`config.mk`:
```
export PLATFORM = ihp-sg13g2
export DESIGN_NAME = handshake_tx
export DESIGN_NICKNAME = d
export VERILOG_FILES = /design/src/rtl/handshake_tx.sv
export SDC_FILE = /design/constraint.sdc
export NUM_CORES = 1
export LEC_CHECK = 0
export BUFFER_PORTS_ARGS = -buffer_cell sg13g2_buf_1
export CAP_MARGIN = 10
export CORE_AREA = 35 35 98 101
export CTS_CLUSTER_DIAMETER = 40
export DETAILED_ROUTE_END_ITERATION = 8
export DIE_AREA = 0 0 133 136
export SLEW_MARGIN = 5
export SYNTH_ARGS = -nofsm -noshare
export SYNTH_HDL_FRONTEND = slang
export SYNTH_SLANG_ARGS = --single-unit
export TNS_END_PERCENT = 20
```
`constraint.sdc`:
```
create_clock -name clk -period 1.05 [get_ports clk]
set_input_delay 0.0525 -clock clk [delete_from_list [all_inputs] [get_ports clk]]
set_output_delay 0.0525 -clock clk [all_outputs]
set_load 0.01 [all_outputs]
```
`src/rtl/handshake_tx.sv`:
```
// Sending end of a 4-phase req/ack handshake; ack_in is resynchronized internally.
// Optional per-phase timeout abort is built when HANDSHAKE_TX_TIMEOUT_EN is defined.
module handshake_tx #(
   parameter int unsigned WIDTH       = 8,
   parameter int unsigned SYNC_STAGES = 2,
   parameter int unsigned TIMEOUT_CYC = 255
) (
   input  logic             clk,
   input  logic             rst_n,
   input  logic [WIDTH-1:0] dato_in,
   input  logic             valid_in,
   output logic             ready_out,
   output logic [WIDTH-1:0] dato_out,
   output logic             req_out,
   input  logic             ack_in,
   output logic             busy,
   output logic             err
);

   typedef enum logic [1:0] {StIdle, StReq, StRel} state_e;

   state_e                 state;
   logic [SYNC_STAGES-1:0] ack_sync;
   logic                   ack_s;
   logic                   abort;

   always_ff @(posedge clk or negedge rst_n) begin
      if (!rst_n) begin
         ack_sync <= '0;
      end else begin
         ack_sync <= {ack_sync[SYNC_STAGES-2:0], ack_in};
      end
   end

   assign ack_s     = ack_sync[SYNC_STAGES-1];
   // A stale ack from the receiver must clear before a new word is taken.
   assign ready_out = (state == StIdle) && !ack_s;
   assign busy      = (state != StIdle);

`ifdef HANDSHAKE_TX_TIMEOUT_EN
   localparam int unsigned CntW = $clog2(TIMEOUT_CYC + 1);

   logic [CntW-1:0] cnt;
   logic            leave;
   logic            err_q;

   assign leave = ((state == StReq) && ack_s) || ((state == StRel) && !ack_s) || abort;
   // The normal ack transition has priority over a timeout on the same cycle.
   assign abort = (cnt == CntW'(TIMEOUT_CYC - 1)) &&
                  (((state == StReq) && !ack_s) || ((state == StRel) && ack_s));

   always_ff @(posedge clk or negedge rst_n) begin
      if (!rst_n) begin
         cnt   <= '0;
         err_q <= 1'b0;
      end else begin
         err_q <= abort;
         if ((state == StIdle) || leave) begin
            cnt <= '0;
         end else begin
            cnt <= cnt + CntW'(1);
         end
      end
   end

   assign err = err_q;
`else
   logic unused_timeout_cfg;

   assign unused_timeout_cfg = ^TIMEOUT_CYC;
   assign abort              = 1'b0;
   assign err                = 1'b0;
`endif

   always_ff @(posedge clk or negedge rst_n) begin
      if (!rst_n) begin
         state    <= StIdle;
         req_out  <= 1'b0;
         dato_out <= '0;
      end else begin
         unique case (state)
            StIdle: begin
               if (valid_in && ready_out) begin
                  dato_out <= dato_in;
                  req_out  <= 1'b1;
                  state    <= StReq;
               end
            end
            StReq: begin
               if (ack_s) begin
                  req_out <= 1'b0;
                  state   <= StRel;
               end else if (abort) begin
                  req_out <= 1'b0;
                  state   <= StIdle;
               end
            end
            StRel: begin
               if (!ack_s || abort) begin
                  state <= StIdle;
               end
            end
            default: begin
               req_out <= 1'b0;
               state   <= StIdle;
            end
         endcase
      end
   end

endmodule

```
==> results of run 1 <==
cells in the mapped netlist:
cell	n	area [um^2]
or2_1	1	9.07
nand3_1	1	9.07
xor2_1	1	14.5
nor2_1	2	14.5
buf_1	1	7.26
nand2_1	1	7.26
mux2_1	8	145
buf_4	1	14.5
dfrbpq_1	13	637
nand2b_1	1	9.07
and2_1	1	9.07
nand3b_1	1	12.7
nor2_2	1	10.9
nor2b_1	1	9.07
tielo	1	7.26
metrics by stage:
step | instance area [um^2] | setup WS (ns)
3_5_place_dp | 1070 | 0.142
3_3_place_gp | 1070 | 0.183
6_report | 1120 | 0.130
5_1_grt | 1120 | 0.0452
2_1_floorplan | 916 | 0.359
4_1_cts | 1120 | 0.118
cells by family (layout without fill, tap and decap cells):
group,Yosys count,in the layout,synth area share [%]
AND/OR/NAND/NOR,10,10,9.90
multiplexers,8,8,15.8
XOR/XNOR,1,1,1.58
other,1,1,0.792
flip-flops,13,13,69.5
buffers and inverters,2,29,2.38
worst min-delay path by stage:
| stage | startpoint | endpoint | slack, ns | depth (start not counted) |
|---|---|---|---|---|
| after detailed placement | ack_in | ack_sync[0] | 0.14 | 1 |
| after global placement | ack_in | ack_sync[0] | 0.14 | 1 |
| after CTS | dato_in[7] | dato_out[7] | 0.06 | 2 |
| final | dato_in[7] | dato_out[7] | 0.06 | 2 |
| after global routing | dato_in[0] | dato_out[0] | 0.04 | 2 |
| after floorplan | ack_in | ack_sync[0] | 0.08 | 0 |
routing by layer:
metal,up-vias,global-route usage (%)
Metal5,-,0
Metal3,0,2.58
Metal2,124,4.26
Metal1,177,-
Metal4,0,0
final cells by class:
class,count,area [um^2]
repair buffers,25,191
fillers,260,2690
tie cells,1,7.26
multi-input cells,19,250
flip-flops and latches,13,637
clock buffers,3,27.2
clock inverters,1,5.44
state kept, by name, summed over array words and instances, names as in the netlist:
name and flops:
req_out 1, ack_sync 2, state 2, dato_out 8
critical path, stage by stage, from the launching register on:
cell      delay, ns
dfrbpq_1       0.21
nor2_2         0.08
nand3b_1       0.15
buf_1          0.20
mux2_1         0.17
power breakdown:
| part | internal, mW | total, mW | switching (mW) |
|---|---|---|---|
| sequential | 0.797 | 0.833 | 0.0364 |
| combinational | 0.104 | 0.197 | 0.0929 |
| clock | 0.0602 | 0.154 | 0.0934 |
repair_timing:
action,in CTS,in global routing
setup buffers,0,0
endpoints found under the hold margin,1,0
hold buffers,1,0
==> flow_summary.ini, run 1 <==
[status]
run_status = completed

[route]
routed_wl_mm = 2.01
drcViolationCount = 0
wl_metal2_mm = 1.13
postRouteAntennaNets = 0
wl_metal3_um = 883
drt_iter0_markers = 4
detail_route.wl_per_cell_um = 32.4
wl_metal4_um = 0
vias = 301
highest_layer = Metal3
drt_first_pass_iters = 2
via_per_inst = 4.85

[timing]
min_period_ns = 0.920
min_period_over_period_pct = 87.6
grt_setup_unrepaired = no
setup_tns_ns = 0
whs_ns = 0.0636
setup_viol = 0
maxSlewViolCount = 0
hold_violations = 0
drv_fanout = 0
max_freq_ghz = 1.09
worstMarginPinSlew_ns = 0.204
fin_worst_skew_ns = 0.000197
slew_headroom_pct = 91.9

[setup_path]
rr_startpoint = state[1]
r2r_slack_ns = 0.13
endpoint_kind = flop
setup.worst_path.start_class = flop
critPathRequiredTime_ns = 1.11
crit_arrival_ns = 0.98
path_max_fanout = 7
worstSetupPathType = reg -> reg
worstSetupEndpoint = dato_out[4]
r2r_end = dato_out[4]
startpoint = state[1]
rr_worst_depth = 4

[die]
die_area_mm2 = 0.0181
fp-row-count = 16
taps = 0
ios = 24
die_h_um = 136
start_util_pct = 24.1
core_area_mm2 = 0.00380
die_w_um = 133

[pwr]
ir_worst_vdd_v = 0.00316
power.total_mw = 1.18
pwr_density_cell_mw_per_mm2 = 1060
leakage_nw = 171

[clocking]
cts_tree = built
clock_latency_ns = 0.17
clkTransAtPathRegs_ns = 0.07
ctsResizeCount = 0
cts_max_level = 1
cts.sinks = 13
cts-buffers-inserted = 3
cts-root-buf = buf_2
cts_max_path_buffers = 2

[logic_synthesis]
synth-seq-cells = 13
ys.warnings.count = 1
synthCells = 35
synth_cell_type_count = 15
syn_avg_cell_area_um2 = 26.2
seq_area_frac_synth_pct = 69.5
syn_nets = 47
synthesis.area_um2 = 916

[layout]
mostFrequentLayoutCells = buf_1, dfrbpq_1, mux2_1, buf_2, nor2_1
layout_commonest_cell = buf_1
drive_above_1_share_pct = 6.45
syn_to_final_growth_pct = 22.0
post-route-util_pct = 29.4
final_nets = 75
fin_cells = 62
antenna_cells = 0

[placed_design]
gp_routability_congestion = 0.483
io_buffer_count = 22
hpwlAfterDp_mm = 1.78
placed_cells = 57

[global_routing]
grt_first_pass_wirelength_mm = 2.84
grt_overflow = 0
grt_max_degree = 9
grt_antenna_before_repair = 0
first_global_vias = 363
track_usage_pct = 1.66

[flow_run]
drv_cap = 0

[worst_hold_path]
hold_class = in -> reg
Power figures use the tool's default switching activity.
==> inputs of run 2 (changes only) <==
--- a/config.mk
+++ b/config.mk
@@ -11,6 +11,7 @@
 export CTS_CLUSTER_DIAMETER = 40
 export DETAILED_ROUTE_END_ITERATION = 8
 export DIE_AREA = 0 0 133 136
+export PLACE_DENSITY = 0.53
 export SLEW_MARGIN = 5
 export SYNTH_ARGS = -nofsm -noshare
 export SYNTH_HDL_FRONTEND = slang
==> run 2 against run 1 <==
  * Highest routed layer is now Metal4
  * Clock power rose by 5%
  * Clock-buffer cell count did not move
  * First-iteration DRC count rose to 4.3 times the previous value
  * Critical path type unchanged
  * Setup slack improved by 0.0061 ns
  * Core utilization barely moved
  * Die area did not move
  * Critical endpoint is now dato_out[6]
  * Cell area rose by 0.16%
  * Via count rose by 4.0%
  * Cell count did not move
  * Non-clock buffer count did not move
==> flow_summary.ini, run 2 (synthesis gave the netlist of run 1 again) <==
[timing]
grt_setup_unrepaired = no
fin_ws_ns = 0.136
maxSlewViolCount = 0
min_period_over_period_pct = 87.0
setup_tns_ns = 0
hold_violations = 0
fin_worst_skew_ns = 0.00304
max_freq_ghz = 1.09
whs_ns = 0.0565
slew_headroom_pct = 91.4
worstMarginPinSlew_ns = 0.216
setup_viol = 0
min_period_ns = 0.914
drv_fanout = 0

[die]
start_util_pct = 24.1
fp-row-count = 16
ios = 24
die_h_um = 136
core_area_mm2 = 0.00380
die_area_mm2 = 0.0181
die_w_um = 133
taps = 0

[clocking]
cts-buffers-inserted = 3
clock_latency_ns = 0.17
cts_setup_buffers = 0
ctsResizeCount = 0
cts_max_path_buffers = 2
cts_max_level = 1
cts_hold_buf = 1
clkTransAtPathRegs_ns = 0.07
cts.sinks = 13
cts_tree = built
cts-root-buf = buf_2

[setup_path]
path_max_fanout = 8
worstSetupPathType = reg -> reg
cp_slowest_cell = dfrbpq_1
crit_arrival_ns = 0.97
endpoint_kind = flop
max_stage_delay_ns = 0.22
worstPathCellList = nor2_2, nand3b_1, buf_1, mux2_1
worst-path-buf-inv = 1
crit_family = flip-flops
critPathRequiredTime_ns = 1.11
setup.worst_path.start_class = flop

[layout]
regArea_um2 = 637
top_regs = dato_out: 8 flops, ack_sync: 2 flops, state: 2 flops
largest_reg_flops = 8
final_nets = 75
syn_to_final_growth_pct = 22.2
antenna_cells = 0
multi_input_area_um2 = 250
mostFrequentLayoutCells = buf_1, dfrbpq_1, mux2_1, buf_2, nor2_1
post-route-util_pct = 29.4
layout_commonest_cell = buf_1
num-fill-cells = 273
top_register = dato_out
drive_above_1_share_pct = 8.06

[placed_design]
gp_routability_congestion = 0.495
io_buffer_count = 22
pre_cts_ws_ns = 0.155
hpwlAfterDp_mm = 1.81

[global_routing]
grt_antenna_before_repair = 0
track_usage_pct = 1.70
grt_max_degree = 9
grt_first_pass_wirelength_mm = 2.99
grt_overflow = 0
first_global_vias = 376

[route]
routed_wl_mm = 2.10
vias = 313
drcViolationCount = 0
drt_first_pass_iters = 2
detail_route.wl_per_cell_um = 33.8
postRouteAntennaNets = 0
drt_iter0_markers = 17
via_per_inst = 5.05

[flow_run]
drv_cap = 0

[worst_hold_path]
hold_class = in -> reg

[pwr]
ir_worst_vdd_v = 0.00342
power.total_mw = 1.19
leakage_nw = 169
pwr_density_cell_mw_per_mm2 = 1060

[status]
run_status = completed
==> run 2: changes by cell type in the layout (fill, tap and decap cells not counted) <==
cell   delta
buf_1     -1
buf_2     +1
==> run 2: power by group <==
part,switching (mW),internal (mW)
logic,0.0926,0.104
clock network,0.101,0.0604
registers,0.0372,0.796
total,0.230,0.961
==> run 2: stage by stage <==
stage | cells | area, um^2
after floorplan | 35 | 916
after global placement | 57 | 1070
after detailed placement | 57 | 1070
after CTS | 62 | 1120
after global routing | 62 | 1120
final | 62 | 1120
==> run 2: layer usage <==
metal   GRT usage (%)  routed length [um]
Metal2           3.70                 969
Metal5              0                   0
Metal4              0                   2
Metal3           3.15                1120
==> run 2: worst paths after layout <==
kind / start / to / slack [ns] / cells past startpoint
min in group asynchronous: rst_n / state[1] / 0.18 / 1
max: state[1] / dato_out[6] / 0.14 / 4
max reg2reg: state[1] / dato_out[6] / 0.14 / 4
min: dato_in[4] / dato_out[4] / 0.06 / 2
max in group asynchronous: rst_n / dato_out[6] / 0.68 / 2
min reg2reg: ack_sync[0] / ack_sync[1] / 0.21 / 0
==> run 2: layout make-up <==
| class | instances | share of cell area [%] |
|---|---|---|
| clock inverter | 1 | 0.486 |
| clock buffer | 3 | 2.43 |
| sequential | 13 | 56.9 |
| tie | 1 | 0.648 |
| multi-input combinational | 19 | 22.4 |
| timing repair buffer | 25 | 17.2 |
==> run 2: worst reg2reg max path, stage by stage, from the launching register on <==
cell and delay (ns):
dfrbpq_1 0.22, nor2_2 0.09, nand3b_1 0.12, buf_1 0.20
mux2_1 0.18
==> inputs of run 3 (changes only) <==
--- a/config.mk
+++ b/config.mk
@@ -5,13 +5,13 @@
 export SDC_FILE = /design/constraint.sdc
 export NUM_CORES = 1
 export LEC_CHECK = 0
-export BUFFER_PORTS_ARGS = -buffer_cell sg13g2_buf_1
 export CAP_MARGIN = 10
 export CORE_AREA = 35 35 98 101
 export CTS_CLUSTER_DIAMETER = 40
 export DETAILED_ROUTE_END_ITERATION = 8
 export DIE_AREA = 0 0 133 136
-export PLACE_DENSITY = 0.53
+export DONT_BUFFER_PORTS = 1
+export PLACE_DENSITY = 0.46
 export SLEW_MARGIN = 5
 export SYNTH_ARGS = -nofsm -noshare
 export SYNTH_HDL_FRONTEND = slang
==> run 3 against run 2 <==
  * Critical path depth unchanged
  * Critical endpoint is now dato_out[3]
  * Non-clock buffer count shrank 11
  * Maximum frequency grew 8.6%
  * Largest power group unchanged
  * Total power is 2.4% lower
  * Sequential power rose by 5.2%
  * Critical path type unchanged
==> flow_summary.ini, run 3 (synthesis gave the netlist of run 1 again) <==
[clocking]
cts.sinks = 13
cts_max_level = 1
cts_tree = built
cts_max_path_buffers = 2
cts_setup_buffers = 0
clock_latency_ns = 0.17
cts-root-buf = buf_2
cts-buffers-inserted = 3
clkTransAtPathRegs_ns = 0.08

[layout]
syn_to_final_growth_pct = 23.4
final_nets = 64
largest_reg_flops = 8
top_regs = dato_out: 8 flops, ack_sync: 2 flops, state: 2 flops
top_register = dato_out
layout_commonest_cell = dfrbpq_1
drive_above_1_share_pct = 9.80
mostFrequentLayoutCells = dfrbpq_1, dlygate4sd3_1, mux2_1, buf_2
post-route-util_pct = 29.7
regArea_um2 = 637
antenna_cells = 0
num-fill-cells = 250
multi_input_area_um2 = 250

[route]
detail_route.wl_per_cell_um = 39.8
routed_wl_mm = 2.03
drt_iter0_markers = 19
drcViolationCount = 0
postRouteAntennaNets = 0
wl_metal2_um = 964
via_per_inst = 5.63
wl_metal3_mm = 1.07
vias = 287
drt_first_pass_iters = 2
wl_metal4_um = 0

[timing]
worstMarginPinSlew_ns = 0.225
maxSlewViolCount = 0
max_freq_ghz = 1.19
grt_setup_unrepaired = no
fin_worst_skew_ns = 0.00393
setup_tns_ns = 0
min_period_ns = 0.841
drv_fanout = 0
hold_violations = 0
min_period_over_period_pct = 80.1
setup_viol = 0
slew_headroom_pct = 91.0

[pwr]
leakage_nw = 173
power.total_mw = 1.16
pwr_density_cell_mw_per_mm2 = 1030
ir_worst_vdd_v = 0.00438

[die]
taps = 0
ios = 24
die_h_um = 136
fp-row-count = 16
die_area_mm2 = 0.0181
die_w_um = 133
start_util_pct = 24.1
core_area_mm2 = 0.00380

[global_routing]
grt_first_pass_wirelength_mm = 2.87
grt_overflow = 0
track_usage_pct = 1.62
first_global_vias = 334
grt_antenna_before_repair = 0
grt_max_degree = 14

[setup_path]
cp_slowest_cell = dfrbpq_1
critPathRequiredTime_ns = 1.11
endpoint_kind = flop
setup.worst_path.start_class = flop
crit_family = flip-flops
max_stage_delay_ns = 0.22
worst-path-buf-inv = 1
rr_worst_depth = 4
rr_startpoint = state[1]
r2r_slack_ns = 0.21
path_max_fanout = 8
worstPathCellList = nor2_2, nand3b_1, buf_2, mux2_1
worstSetupPathType = reg -> reg
r2r_end = dato_out[3]
crit_arrival_ns = 0.90

[worst_hold_path]
min_from = valid_in
hold_class = in -> reg
hold_depth = 2
hold_path_end = req_out

[status]
run_status = completed

[placed_design]
gp_routability_congestion = 0.501
io_buffer_count = 0
hpwlAfterDp_mm = 1.67

[flow_run]
drv_cap = 0
-- run 3: layer usage --
layer   GRT usage (%)  up-vias  share of wire, %
Metal5              0        -                 0
Metal1              -      157                 -
Metal3           2.95        0                52
Metal4              0        0                 0
Metal2           3.58      130                47
-- run 3: through the flow --
step / cells / hold WS (ns) / worst slack, ns / cell area, um^2
after detailed placement: 34 / 0.0855 / 0.228 / 904
after CTS: 48 / 0.00178 / 0.205 / 1100
after global placement: 34 / 0.0856 / 0.252 / 904
final: 51 / 0.0205 / 0.209 / 1130
after global routing: 51 / 0.0153 / 0.150 / 1130
after floorplan: 35 / 0.0847 / 0.359 / 916
-- run 3: worst max path at each step --
stage,start,slack (ns),cells after the start,endpoint
floorplan,state[1],0.36,4,dato_out[0]
global placement,state[1],0.25,4,dato_out[6]
detailed placement,state[1],0.23,4,dato_out[1]
CTS,state[1],0.21,4,dato_out[3]
global route,state[1],0.15,4,dato_out[5]
finish,state[1],0.21,4,dato_out[3]
-- run 3: cell type report --
cell class | count | area share, %
clock buffers | 3 | 2.41
clock inverters | 1 | 0.482
multi-input cells | 19 | 22.2
flip-flops and latches | 13 | 56.3
tie cells | 1 | 0.642
repair buffers | 14 | 18.0
-- run 3: timing repair --
item                                    4_1_cts  5_1_grt
hold buffers                                 10        1
gates resized for setup                       0        0
endpoints found under the hold margin        22        1
endpoints found under the setup margin        0        0
-- run 3: where the power goes --
group	internal (mW)	switching, mW	total, mW
clock	0.0604	0.0990	0.160
sequential	0.797	0.0790	0.876
combinational	0.0866	0.0405	0.127
total	0.944	0.219	1.16
-- run 3: worst reg2reg max path: cells and delay by family (launching register included) --
| kind | cells | stage delay, ns |
|---|---|---|
| flip-flops | 1 | 0.22 |
| AND/OR/NAND/NOR | 2 | 0.20 |
| buffers and inverters | 1 | 0.16 |
| multiplexers | 1 | 0.16 |
